$ cat src/rtl/multiplexed_display_driver.sv
// Multiplexed seven-segment scanner: common-anode, active-low pins, PWM brightness
// within each digit slot, leading-zero suppression and a frame-synchronous shadow latch.
module multiplexed_display_driver #(
    parameter int DIGITS   = 8,
    parameter int PRESCALE = 781
) (
    input  logic                  clock,
    input  logic                  reset,
    input  logic [4*DIGITS-1:0]   data,
    input  logic [DIGITS-1:0]     pointEnable,
    input  logic [DIGITS-1:0]     digitMask,
    input  logic                  suppressLeadingZeros,
    input  logic [3:0]            brightness,
    output logic [7:0]            segmentEnableN,
    output logic [DIGITS-1:0]     digitEnableN,
    output logic                  frameStart
);

    localparam int PW = (PRESCALE > 1) ? $clog2(PRESCALE) : 1;
    localparam int DW = (DIGITS > 1) ? $clog2(DIGITS) : 1;
    localparam logic [PW-1:0] PRESC_LAST = PW'(PRESCALE - 1);
    localparam logic [DW-1:0] DIGIT_LAST = DW'(DIGITS - 1);

    logic [PW-1:0]       presc_q, presc_d;
    logic [3:0]          slot_q, slot_d;
    logic [DW-1:0]       digit_q, digit_d;
    logic                load_pend_q, load_pend_d;
    logic                frame_start_q, frame_start_d;
    logic [7:0]          seg_q, seg_d;
    logic [DIGITS-1:0]   den_q, den_d;

    logic [4*DIGITS-1:0] sh_data_q, sh_data_d;
    logic [DIGITS-1:0]   sh_point_q, sh_point_d;
    logic [DIGITS-1:0]   sh_mask_q, sh_mask_d;
    logic                sh_supp_q, sh_supp_d;
    logic [3:0]          sh_bright_q, sh_bright_d;

    logic                tick;
    logic                frame_wrap;
    logic                load;
    logic [DIGITS-1:0]   suppressed;
    logic                lead;
    logic [3:0]          cur_nib;
    logic                cur_pt;
    logic                cur_dark;
    logic                slot_lit;

    function automatic logic [7:0] hex_seg(input logic [3:0] n);
        case (n)
            4'h0: return 8'hC0;
            4'h1: return 8'hF9;
            4'h2: return 8'hA4;
            4'h3: return 8'hB0;
            4'h4: return 8'h99;
            4'h5: return 8'h92;
            4'h6: return 8'h82;
            4'h7: return 8'hF8;
            4'h8: return 8'h80;
            4'h9: return 8'h90;
            4'hA: return 8'h88;
            4'hB: return 8'h83;
            4'hC: return 8'hC6;
            4'hD: return 8'hA1;
            4'hE: return 8'h86;
            default: return 8'h8E;
        endcase
    endfunction

    always_ff @(posedge clock) begin
        if (reset) begin
            presc_q       <= '0;
            slot_q        <= '0;
            digit_q       <= '0;
            load_pend_q   <= 1'b1;
            frame_start_q <= 1'b0;
            seg_q         <= 8'hFF;
            den_q         <= '1;
            sh_data_q     <= '0;
            sh_point_q    <= '0;
            sh_mask_q     <= '1;
            sh_supp_q     <= 1'b0;
            sh_bright_q   <= '0;
        end else begin
            presc_q       <= presc_d;
            slot_q        <= slot_d;
            digit_q       <= digit_d;
            load_pend_q   <= load_pend_d;
            frame_start_q <= frame_start_d;
            seg_q         <= seg_d;
            den_q         <= den_d;
            sh_data_q     <= sh_data_d;
            sh_point_q    <= sh_point_d;
            sh_mask_q     <= sh_mask_d;
            sh_supp_q     <= sh_supp_d;
            sh_bright_q   <= sh_bright_d;
        end
    end

    // The first load after reset holds the counters at zero so it lines up
    // with a frame-boundary load: both leave the scan at digit 0, slot 0.
    always_comb begin
        tick       = (presc_q == PRESC_LAST);
        frame_wrap = tick && (slot_q == 4'hF) && (digit_q == DIGIT_LAST);
        load       = load_pend_q || frame_wrap;

        presc_d     = presc_q;
        slot_d      = slot_q;
        digit_d     = digit_q;
        load_pend_d = 1'b0;

        if (!load_pend_q) begin
            presc_d = tick ? '0 : presc_q + 1'b1;
            if (tick) begin
                slot_d = slot_q + 1'b1;
                if (slot_q == 4'hF) begin
                    digit_d = (digit_q == DIGIT_LAST) ? '0 : digit_q + 1'b1;
                end
            end
        end

        frame_start_d = load;
        sh_data_d     = load ? data                 : sh_data_q;
        sh_point_d    = load ? pointEnable          : sh_point_q;
        sh_mask_d     = load ? digitMask            : sh_mask_q;
        sh_supp_d     = load ? suppressLeadingZeros : sh_supp_q;
        sh_bright_d   = load ? brightness           : sh_bright_q;
    end

    always_comb begin
        suppressed = '0;
        lead       = sh_supp_q;
        for (int i = DIGITS - 1; i >= 1; i--) begin
            lead          = lead && (sh_data_q[4*i +: 4] == 4'h0) && !sh_point_q[i];
            suppressed[i] = lead;
        end
    end

    always_comb begin
        cur_nib  = '0;
        cur_pt   = 1'b0;
        cur_dark = 1'b1;
        for (int i = 0; i < DIGITS; i++) begin
            if (digit_q == DW'(i)) begin
                cur_nib  = sh_data_q[4*i +: 4];
                cur_pt   = sh_point_q[i];
                cur_dark = sh_mask_q[i] | suppressed[i];
            end
        end

        seg_d = cur_dark ? 8'hFF : {~cur_pt, hex_seg(cur_nib)[6:0]};

        // Slot 0 stays dark so segment changes never land under a lit digit.
        slot_lit = (slot_q != 4'h0) && (slot_q <= sh_bright_q);
        den_d    = '1;
        for (int i = 0; i < DIGITS; i++) begin
            if (slot_lit && (digit_q == DW'(i))) begin
                den_d[i] = 1'b0;
            end
        end
    end

    assign segmentEnableN = seg_q;
    assign digitEnableN   = den_q;
    assign frameStart     = frame_start_q;

endmodule
$ cat config.mk
export PLATFORM = ihp-sg13g2
export DESIGN_NAME = multiplexed_display_driver
export DESIGN_NICKNAME = d
export VERILOG_FILES = /design/src/rtl/multiplexed_display_driver.sv
export SDC_FILE = /design/constraint.sdc
export NUM_CORES = 1
export LEC_CHECK = 0
export BUFFER_PORTS_ARGS = -buffer_cell sg13g2_buf_2
export CORE_MARGIN = 17
export CORE_UTILIZATION = 35
export CTS_CLUSTER_SIZE = 8
export DETAILED_ROUTE_END_ITERATION = 6
export HOLD_SLACK_MARGIN = 0.02
export PLACE_DENSITY = 0.57
export SLEW_MARGIN = 20
export SYNTH_ARGS = -nofsm -noshare
export SYNTH_HDL_FRONTEND = slang
export SYNTH_SLANG_ARGS = --single-unit
$ cat constraint.sdc
create_clock -name clock -period 1.6 [get_ports clock]
set_clock_uncertainty 0.2 [all_clocks]
set_input_delay 0.32 -clock clock [delete_from_list [all_inputs] [get_ports clock]]
set_output_delay 0.32 -clock clock [all_outputs]
set_load 0.02 [all_outputs]
==> flow_metrics.env, run 1 <==
export IMPL_initial_core_util_pct=36.3
export IMPL_cp_slowest_cell="dfrbpq_2"
export IMPL_crit_family="compound AO/OA/AOI/OAI gates"
export IMPL_std_cell_rows=40
export IMPL_clk_pin_slew_ns=0.03
export IMPL_rrSetupSlack_ns=0.08
export IMPL_cts_tree="done"
export IMPL_grt_max_degree=17
export IMPL_final_cell_mix="nand2_1 (123), tiehi (88), dfrbpq_1 (85)"
export IMPL_min_to="sh_mask_q[2]"
export IMPL_clock_sinks=88
export IMPL_hold_violations=0
export IMPL_critical_path_most_common_cell="nor3_1"
export IMPL_status="finished, violations left"
export IMPL_worstMarginPinSlew_ns=0.218
export IMPL_synth_xor_area_share_pct=2.71
export IMPL_antenna_found_initial=0
export IMPL_wl_metal3_microns=7860
export IMPL_critPathMaxStageDelay_ns=0.21
export IMPL_grt_pass1_vias=4512
export IMPL_drv_fanout=1
export IMPL_drt_first_pass_iters=4
export IMPL_synth_area_top_cells="dfrbpq_1 (50%), nand2_1 (10%), a21oi_1 (5.3%)"
export IMPL_crit_chain="buf_1 -> nor3_1 -> nor3_1 -> o21ai_1 -> a22oi_1 -> a221oi_1 -> buf_2 -> nand4_1"
export IMPL_path_class="flop to flop"
export IMPL_final_util_pct=48.9
export IMPL_comb_power_share_pct=6.9
export IMPL_cts_htree_levels=4
export IMPL_pwr_share_seq_pct=54.1
export IMPL_setup_viol=0
export IMPL_r2r_end="segmentEnableN[6]"
export IMPL_whs_path_depth=3
export IMPL_die_h_microns=190
export IMPL_hpwlAfterDp_microns=14100
export IMPL_maxSlewHeadroom_pct=91.3
export IMPL_viasPerCell=5.41
export IMPL_critPathRequiredTime_ns=1.56
export IMPL_switching_share_pct=16.4
export IMPL_portBuffers=71
export IMPL_cp_data_arrival_time_ns=1.49
export IMPL_cp_end_kind="flop"
export IMPL_rsz0062_at_grt="true"
export IMPL_grt_pass1_wl_microns=29100
export IMPL_gp_congestion=0.501
export IMPL_maxCapViolCount=0
export IMPL_n_antenna_cell=0
export IMPL_drc=0
export IMPL_fp_dieW_microns=190
export IMPL_synth_compound_area_share_pct=10.7
export IMPL_reg2reg_from="digit_q[2]"
export IMPL_p_sw_uw=928
export IMPL_synth_area_per_cell_sq_um=16.7
export IMPL_area_delta_synth_final_pct=34.8
export IMPL_wl_metal2_microns=9860
export IMPL_slew_violations=0
export IMPL_min_from="digitMask[2]"
export IMPL_reg2reg_depth=8
export IMPL_clockBufferDepth=2
export IMPL_nWellTaps=0
export IMPL_yosys_area_top_type_share_pct=50.4
export IMPL_synthMuxAreaShare_pct=2.35
export IMPL_overflow=0
export IMPL_synth_top_area_cell="dfrbpq_1"
export IMPL_wl_metal4_microns=493
export IMPL_layout_commonest_cell="nand2_1"
export IMPL_path_buf_inv=2
export IMPL_yosysUniqueCellTypes=39
export IMPL_synth_area_sq_mm=0.00856
export IMPL_wl_per_cell_microns=23.3
export IMPL_fmax_mhz=656
export IMPL_core_area_sq_mm=0.0236
export IMPL_dieArea_sq_mm=0.0363
export IMPL_drive_gt1_share_pct=16.2
export IMPL_pwr_share_clk_pct=38.9
export IMPL_powerDensity_mw_per_mm2=490
export IMPL_synth_comb_area_leader="simple AND/OR/NAND/NOR gates"
export IMPL_yosys_warnings=1
export IMPL_fin_crit_sh_pct=95.3
export IMPL_io_pins=72
export IMPL_internal_power_uw=4730
export IMPL_layout_nets=833
export IMPL_whs_ns=0.0432
export IMPL_clock_root_buffer="buf_8"
export IMPL_drtIter0Drc=219
export IMPL_syn_inst=514
export IMPL_synthFlopType="dfrbpq_1"
export IMPL_hp_class="primary input to flop"
export IMPL_clock_latency_ns=0.30
export IMPL_seq_area_frac_synth_pct=50.4
export IMPL_cts_made_buffers=17
export IMPL_crit_fanout=8
export IMPL_worstSetupStartpoint="digit_q[2]"
export IMPL_antenna_left=0
export IMPL_synth_simple_area_share_pct=25.9
export IMPL_synth_seq_cells=88
export IMPL_leakage_uw=0.824
export IMPL_finalCriticalPeriod_ns=1.52
export IMPL_failed_checks="fanout limit"
export IMPL_irDropWorstVdd_v=0.00950
export IMPL_routed_via_count=4242
export IMPL_finalWirelength_microns=18200
export IMPL_start_kind="flop"
export IMPL_grtUsageTotal_pct=7.01
[sequential cells by signal (all words and copies together) (netlist names), 3 cells and up]
signal,flops
sh_data_q,32
presc_q,10
digitEnableN,8
segmentEnableN,8
sh_mask_q,8
sh_point_q,8
sh_bright_q,4
slot_q,4
digit_q,3
[power groups by stage]
stage / registers (uW) / logic (uW) / clock network [uW]
finish: 3060 / 393 / 2200
global route: 3070 / 435 / 2350
CTS: 3070 / 385 / 2270
detailed placement: 3090 / 311 / 0
global placement: 3090 / 308 / 0
floorplan: 3080 / 193 / 0
[layout make-up]
type                       instances  area [sq um]
tie                               88           639
sequential                        88          4320
clock inverter                     8          43.5
multi-input combinational        375          3600
fill                            1380         12000
inverter                           9          50.8
timing repair buffer             199          2150
clock buffer                      17           749
[cells by family (layout without fill, tap and decap cells)]
kind of cell	Yosys count	in the layout
flops	88	88
xor+xnor	16	16
compound gates	90	90
other cells	1	88
buf+inv	50	233
mux	10	10
simple gates	259	259
[stage by stage]
stage	std cells	cell area [sq um]	worst slack (ns)	power (uW)	setup TNS [ns]
3_5_place_dp	707	9880	0.0142	3400	0
4_1_cts	783	11500	0.00936	5720	0
2_1_floorplan	601	9190	0.130	3270	0
6_report	784	11500	0.0753	5660	0
5_1_grt	784	11500	-0.0104	5860	-0.0445
3_3_place_gp	707	9880	0.00530	3400	0
[worst reg2reg max path, stage delays in order, from the launching register on]
cell and delay, ns:
dfrbpq_2 0.21, buf_1 0.13, nor3_1 0.16, nor3_1 0.06, o21ai_1 0.12, a22oi_1 0.08
a221oi_1 0.15, buf_2 0.16, nand4_1 0.10
[synth_stat cells, types with 9 or more instances]
master / number
dfrbpq_1: 88
buf_2: 13
buf_1: 10
mux2_1: 9
nand2_1: 123
nand3_1: 26
nand4_1: 14
a21oi_1: 50
buf_4: 9
o21ai_1: 9
nor2b_1: 16
nor2_1: 30
a22oi_1: 15
xnor2_1: 10
[worst max-delay path by stage]
stage | endpoint | cells past startpoint
floorplan | segmentEnableN[1] | 9
global placement | sh_supp_q | 9
detailed placement | segmentEnableN[6] | 8
CTS | sh_data_q[29] | 8
global route | segmentEnableN[6] | 8
finish | segmentEnableN[6] | 8
[timing repair]
| item | CTS | global route |
|---|---|---|
| pin swaps | 0 | 7 |
| hold buffers | 49 | 1 |
| hold endpoints to repair | 49 | 1 |
| cloned | 0 | 0 |
| resized for setup | 0 | 15 |
| setup endpoints to repair | 2 | 57 |
| setup buffers | 2 | 0 |
[metal layers]
layer	part of all wire, %	GRT usage [%]	vias up
Metal4	2.7	0.0613	5
Metal3	43	10.7	68
Metal2	54	18.0	1887
Metal1	-	-	2282
Metal5	0.20	0	-
No activity file was read; power rests on OpenSTA's default activity.
==> run 2, diff against run 1 <==
--- a/config.mk
+++ b/config.mk
@@ -12,6 +12,7 @@
 export DETAILED_ROUTE_END_ITERATION = 6
 export HOLD_SLACK_MARGIN = 0.02
 export PLACE_DENSITY = 0.57
+export RECOVER_POWER = 50
 export SLEW_MARGIN = 20
 export SYNTH_ARGS = -nofsm -noshare
 export SYNTH_HDL_FRONTEND = slang
==> run 2 against run 1 <==
Compared with the run above:
- the run still ends with fanout limit unresolved
- setup slack better by 0.0045 ns
- final area is 0.38% lower
- routed wire length fell by 0.29%
- sequential power barely moved
- clock-buffer cell count unchanged
- flip-flop and latch count unchanged
- worst hold slack got worse by 0.00080 ns
- via count decreased by 0.21%
- combinational power is 1% lower
- utilization decreased by 0.18 points
- clock power is essentially flat
- first-iteration DRC count grew 0.46%
- critical endpoint unchanged
- largest cell class unchanged
==> flow_metrics.env, run 2 (synthesis gave the netlist of run 1 again) <==
export IMPL_finalWirelength_microns=18200
export IMPL_critical_path_most_common_cell="nor3_1"
export IMPL_placed_cell_area_sq_mm=0.00988
export IMPL_cp_slowest_cell="dfrbpq_2"
export IMPL_layout_commonest_cell="nand2_1"
export IMPL_powerDensity_mw_per_mm2=492
export IMPL_clock_latency_ns=0.30
export IMPL_antenna_left=0
export IMPL_hpwlAfterDp_microns=14100
export IMPL_dieArea_sq_mm=0.0363
export IMPL_grt_max_degree=17
export IMPL_final_cell_mix="nand2_1 (123), tiehi (88), dfrbpq_1 (85)"
export IMPL_grt_pass1_wl_microns=29100
export IMPL_reg_largest_list="sh_data_q (32), presc_q (10)"
export IMPL_drive_gt1_share_pct=13.8
export IMPL_stdcell_count=784
export IMPL_endpoint="segmentEnableN[6]"
export IMPL_cp_end_kind="flop"
export IMPL_grt_pass1_vias=4512
export IMPL_fmax_mhz=658
export IMPL_crit_fanout=8
export IMPL_finalCriticalPeriod_ns=1.52
export IMPL_io_pins=72
export IMPL_fin_crit_sh_pct=95.0
export IMPL_initial_core_util_pct=36.3
export IMPL_irDropWorstVdd_v=0.00956
export IMPL_rrSetupSlack_ns=0.08
export IMPL_layout_nets=833
export IMPL_leakage_uw=0.825
export IMPL_maxCapViolCount=0
export IMPL_maxSlewHeadroom_pct=90.8
export IMPL_crit_family="compound AO/OA/AOI/OAI gates"
export IMPL_cp_data_arrival_time_ns=1.48
export IMPL_slew_violations=0
export IMPL_fp_dieW_microns=190
export IMPL_drv_fanout=1
export IMPL_hp_class="primary input to flop"
export IMPL_gp_congestion=0.501
export IMPL_grtUsageTotal_pct=7.01
export IMPL_nWellTaps=0
export IMPL_area_delta_synth_final_pct=34.3
export IMPL_path_buf_inv=2
export IMPL_clock_root_buffer="buf_8"
export IMPL_setup_viol=0
export IMPL_clk_pin_slew_ns=0.03
export IMPL_n_antenna_cell=0
export IMPL_rsz0062_at_grt="true"
export IMPL_drc=0
export IMPL_crit_chain="buf_1 -> nor3_1 -> nor3_1 -> o21ai_1 -> a22oi_1 -> a221oi_1 -> buf_2 -> nand4_1"
export IMPL_top_register="sh_data_q"
export IMPL_hold_violations=0
export IMPL_die_h_microns=190
export IMPL_reg2reg_from="digit_q[2]"
export IMPL_cts_made_buffers=17
export IMPL_wl_per_cell_microns=23.2
export IMPL_cp_depth=8
export IMPL_status="finished, violations left"
export IMPL_viasPerCell=5.40
export IMPL_r2r_end="segmentEnableN[6]"
export IMPL_antenna_found_initial=0
export IMPL_clock_sinks=88
export IMPL_critPathRequiredTime_ns=1.56
export IMPL_reg2reg_depth=8
export IMPL_core_area_sq_mm=0.0236
export IMPL_largest_register_ffs=32
export IMPL_std_cell_rows=40
export IMPL_worstMarginPinSlew_ns=0.232
export IMPL_drt_first_pass_iters=4
export IMPL_fin_area_sq_mm=0.0115
export IMPL_dp_cells=707
export IMPL_failed_checks="fanout limit"
export IMPL_overflow=0
export IMPL_routed_via_count=4233
export IMPL_cts_tree="done"
export IMPL_portBuffers=71
export IMPL_cts_htree_levels=4
export IMPL_start_kind="flop"
export IMPL_path_class="flop to flop"
export IMPL_clockBufferDepth=2
export IMPL_drtIter0Drc=220
export IMPL_worstSetupStartpoint="digit_q[2]"
export IMPL_critPathMaxStageDelay_ns=0.21
==> run 2: cell types whose count changed in the layout (fill, tap and decap cells not counted) <==
cell,delta
nor4_1,+1
buf_1,+18
nor4_2,-1
buf_2,-18
==> run 2: routing by layer <==
layer	vias up	wire (microns)	GRT usage, %
Metal1	2280	-	-
Metal4	0	374	0.0613
Metal3	58	7860	10.7
Metal2	1895	9950	18.0
Metal5	-	0	0
==> run 2: worst register-to-register path, stage by stage, from the launching register on <==
cell	delay [ns]
dfrbpq_2	0.21
buf_1	0.13
nor3_1	0.16
nor3_1	0.06
o21ai_1	0.11
a22oi_1	0.08
a221oi_1	0.15
buf_2	0.16
nand4_1	0.10
==> run 2: how the worst min path moves through the flow <==
stage                             from           end  slack (ns)  cells after the start
after global routing      digitMask[7]  sh_mask_q[7]        0.03                      3
final                     digitMask[2]  sh_mask_q[2]        0.04                      3
after floorplan           sh_data_q[2]  sh_data_q[2]        0.07                      2
after detailed placement     sh_supp_q     sh_supp_q         0.1                      2
after CTS                 digitMask[3]  sh_mask_q[3]        0.03                      3
after global placement    sh_data_q[2]  sh_data_q[2]        0.09                      2
==> run 2: final cells by class <==
class / instances / area [sq um]
clock buffer: 17 / 749
timing repair buffer: 199 / 2110
multi-input combinational: 375 / 3590
sequential: 88 / 4320
inverter: 9 / 50.8
tie: 88 / 639
fill: 1388 / 12100
clock inverter: 8 / 43.5
==> run 2: power breakdown <==
part / internal, uW / switching (uW)
combinational: 201 / 188
sequential: 3020 / 45.2
clock: 1510 / 698
total: 4730 / 931
==> run 2: what timing repair did <==
item	in CTS	in global routing
hold buffers	49	1
gates resized for setup	0	15
cloned	0	0
pin swaps	0	7
setup buffers	2	0
endpoints found under the hold margin	49	1
setup endpoints to repair	2	57
==> run 2: per-stage QoR <==
stage          setup WS [ns]  TNS, ns  total power (uW)  hold WS, ns  util [%]
2_1_floorplan          0.130        0              3270       0.0708         -
5_1_grt              -0.0104  -0.0530              5850       0.0309      48.8
3_5_place_dp          0.0142        0              3400       0.0957      41.9
4_1_cts              0.00936        0              5720       0.0265      48.7
6_report              0.0798        0              5660       0.0424      48.8
3_3_place_gp         0.00530        0              3400       0.0889      41.9
==> run 3, diff against run 2 <==
--- a/config.mk
+++ b/config.mk
@@ -6,10 +6,10 @@
 export NUM_CORES = 1
 export LEC_CHECK = 0
 export BUFFER_PORTS_ARGS = -buffer_cell sg13g2_buf_2
-export CORE_MARGIN = 17
 export CORE_UTILIZATION = 35
 export CTS_CLUSTER_SIZE = 8
 export DETAILED_ROUTE_END_ITERATION = 6
+export GPL_TIMING_DRIVEN = 0
 export HOLD_SLACK_MARGIN = 0.02
 export PLACE_DENSITY = 0.57
 export RECOVER_POWER = 50
==> constraint.sdc (replaced) <==
create_clock -name clock -period 1.9 [get_ports clock]
set_clock_uncertainty 0.2 [all_clocks]
set_input_delay 0.38 -clock clock [delete_from_list [all_inputs] [get_ports clock]]
set_output_delay 0.38 -clock clock [all_outputs]
set_load 0.02 [all_outputs]
==> run 3 against run 2 <==
Compared with the run above:
- the run still ends with fanout limit unresolved
- total power fell by 16%
- clock-buffer cell count did not move
- highest routed layer unchanged
- critical path depth rose by 3
- largest cell class unchanged
- routed wire length rose by 1.5%
==> flow_metrics.env, run 3 (synthesis gave the netlist of run 1 again) <==
export IMPL_maxSlewHeadroom_pct=79.5
export IMPL_reg_largest_list="sh_data_q (32), presc_q (10)"
export IMPL_viasPerCell=5.71
export IMPL_fmax_mhz=553
export IMPL_clk_pin_slew_ns=0.03
export IMPL_antenna_left=0
export IMPL_status="finished, violations left"
export IMPL_irDropWorstVdd_v=0.00831
export IMPL_finalWirelength_microns=18500
export IMPL_clockBufferDepth=2
export IMPL_nWellTaps=0
export IMPL_drive_gt1_share_pct=17.7
export IMPL_hp_class="primary input to flop"
export IMPL_cts_made_buffers=17
export IMPL_drv_fanout=1
export IMPL_drt_first_pass_iters=4
export IMPL_grt_max_degree=17
export IMPL_final_cell_mix="nand2_1 (122), tiehi (88), dfrbpq_1 (86)"
export IMPL_cp_data_arrival_time_ns=1.77
export IMPL_fin_area_sq_mm=0.0110
export IMPL_initial_core_util_pct=35.4
export IMPL_placed_cell_area_sq_mm=0.0100
export IMPL_overflow=0
export IMPL_largest_register_ffs=32
export IMPL_crit_fanout=8
export IMPL_cp_end_kind="flop"
export IMPL_layout_commonest_cell="nand2_1"
export IMPL_wl_per_cell_microns=25.3
export IMPL_wl_metal2_microns=9720
export IMPL_powerDensity_mw_per_mm2=429
export IMPL_area_delta_synth_final_pct=28.6
export IMPL_wl_metal3_microns=8230
export IMPL_path_class="flop to flop"
export IMPL_grtUsageTotal_pct=6.99
export IMPL_io_pins=72
export IMPL_finalCriticalPeriod_ns=1.81
export IMPL_dieArea_sq_mm=0.0366
export IMPL_portBuffers=71
export IMPL_std_cell_rows=41
export IMPL_antenna_found_initial=0
export IMPL_start_kind="flop"
export IMPL_hpwlAfterDp_microns=14800
export IMPL_worstMarginPinSlew_ns=0.513
export IMPL_maxCapViolCount=0
export IMPL_core_area_sq_mm=0.0242
export IMPL_setup_viol=0
export IMPL_rsz0062_at_grt="false"
export IMPL_drc=0
export IMPL_cts_htree_levels=4
export IMPL_top_register="sh_data_q"
export IMPL_total_power_uw=4730
export IMPL_clock_latency_ns=0.30
export IMPL_routed_via_count=4165
export IMPL_die_h_microns=191
export IMPL_slew_violations=0
export IMPL_rrSetupSlack_ns=0.09
export IMPL_wl_metal4_microns=510
export IMPL_fp_dieW_microns=191
export IMPL_gp_congestion=0.505
export IMPL_leakage_uw=0.883
export IMPL_n_antenna_cell=0
export IMPL_grt_pass1_wl_microns=29000
export IMPL_grt_pass1_vias=4376
export IMPL_cts_tree="done"
export IMPL_fin_crit_sh_pct=95.1
export IMPL_clock_sinks=88
export IMPL_layout_nets=778
export IMPL_hold_violations=0
export IMPL_critPathRequiredTime_ns=1.86
export IMPL_drtIter0Drc=213
export IMPL_clock_root_buffer="buf_8"
export IMPL_failed_checks="fanout limit"
-- run 3: metrics by stage --
step / hold WS (ns) / utilization [%] / setup WS (ns) / TNS [ns] / instances
3_5_place_dp: 0.0954 / 41.5 / -0.510 / -22.64 / 699
3_3_place_gp: 0.0898 / 40.7 / 0.125 / 0 / 672
4_1_cts: 0.0377 / 45.3 / 0.0151 / 0 / 726
6_report: 0.0559 / 45.6 / 0.0926 / 0 / 729
5_1_grt: 0.0442 / 45.6 / 0.00335 / 0 / 729
2_1_floorplan: 0.0708 / - / 0.412 / 0 / 601
-- run 3: area by class of cell --
| cell class | count | area [sq um] |
|---|---|---|
| Multi-Input combinational cell | 375 | 3590 |
| Clock buffer | 17 | 749 |
| Tie cell | 88 | 639 |
| Inverter | 9 | 50.8 |
| Buffer | 40 | 582 |
| Clock inverter | 8 | 43.5 |
| Timing Repair Buffer | 104 | 1050 |
| Sequential cell | 88 | 4310 |
| Fill cell | 1480 | 13200 |
-- run 3: worst paths after layout --
kind	start	cells past startpoint	to
setup / recovery	digit_q[2]	11	segmentEnableN[3]
hold / removal	pointEnable[3]	3	sh_point_q[3]
setup reg to reg	digit_q[2]	11	segmentEnableN[3]
hold reg to reg	sh_supp_q	2	sh_supp_q
-- run 3: critical path, cell delays in order, from the launching register on --
cell,delay [ns]
dfrbpq_1,0.19
buf_8,0.09
buf_8,0.07
buf_8,0.08
nor2b_2,0.22
a22oi_1,0.19
nand2_2,0.07
buf_8,0.08
buf_1,0.16
a21oi_1,0.07
o21ai_1,0.13
nand4_1,0.14
-- run 3: power breakdown --
group          internal (uW)  switching, uW
clock network           1270            597
registers               2540           36.5
logic                    127            155
total                   3940            788
-- run 3: routing by layer --
| layer | global-route usage (%) | up-vias | part of all wire, % |
|---|---|---|---|
| Metal1 | - | 2167 | - |
| Metal2 | 17.5 | 1899 | 53 |
| Metal3 | 11.0 | 99 | 45 |
| Metal4 | 0.219 | 0 | 2.8 |
| Metal5 | 0 | - | 0 |
-- run 3: timing repair --
action	in CTS	in global routing
gates resized for setup	28	23
gates cloned	0	0
setup buffers	1	4
hold buffers	1	0
setup endpoints to repair	62	60
hold endpoints to repair	1	0
pin swaps	6	8
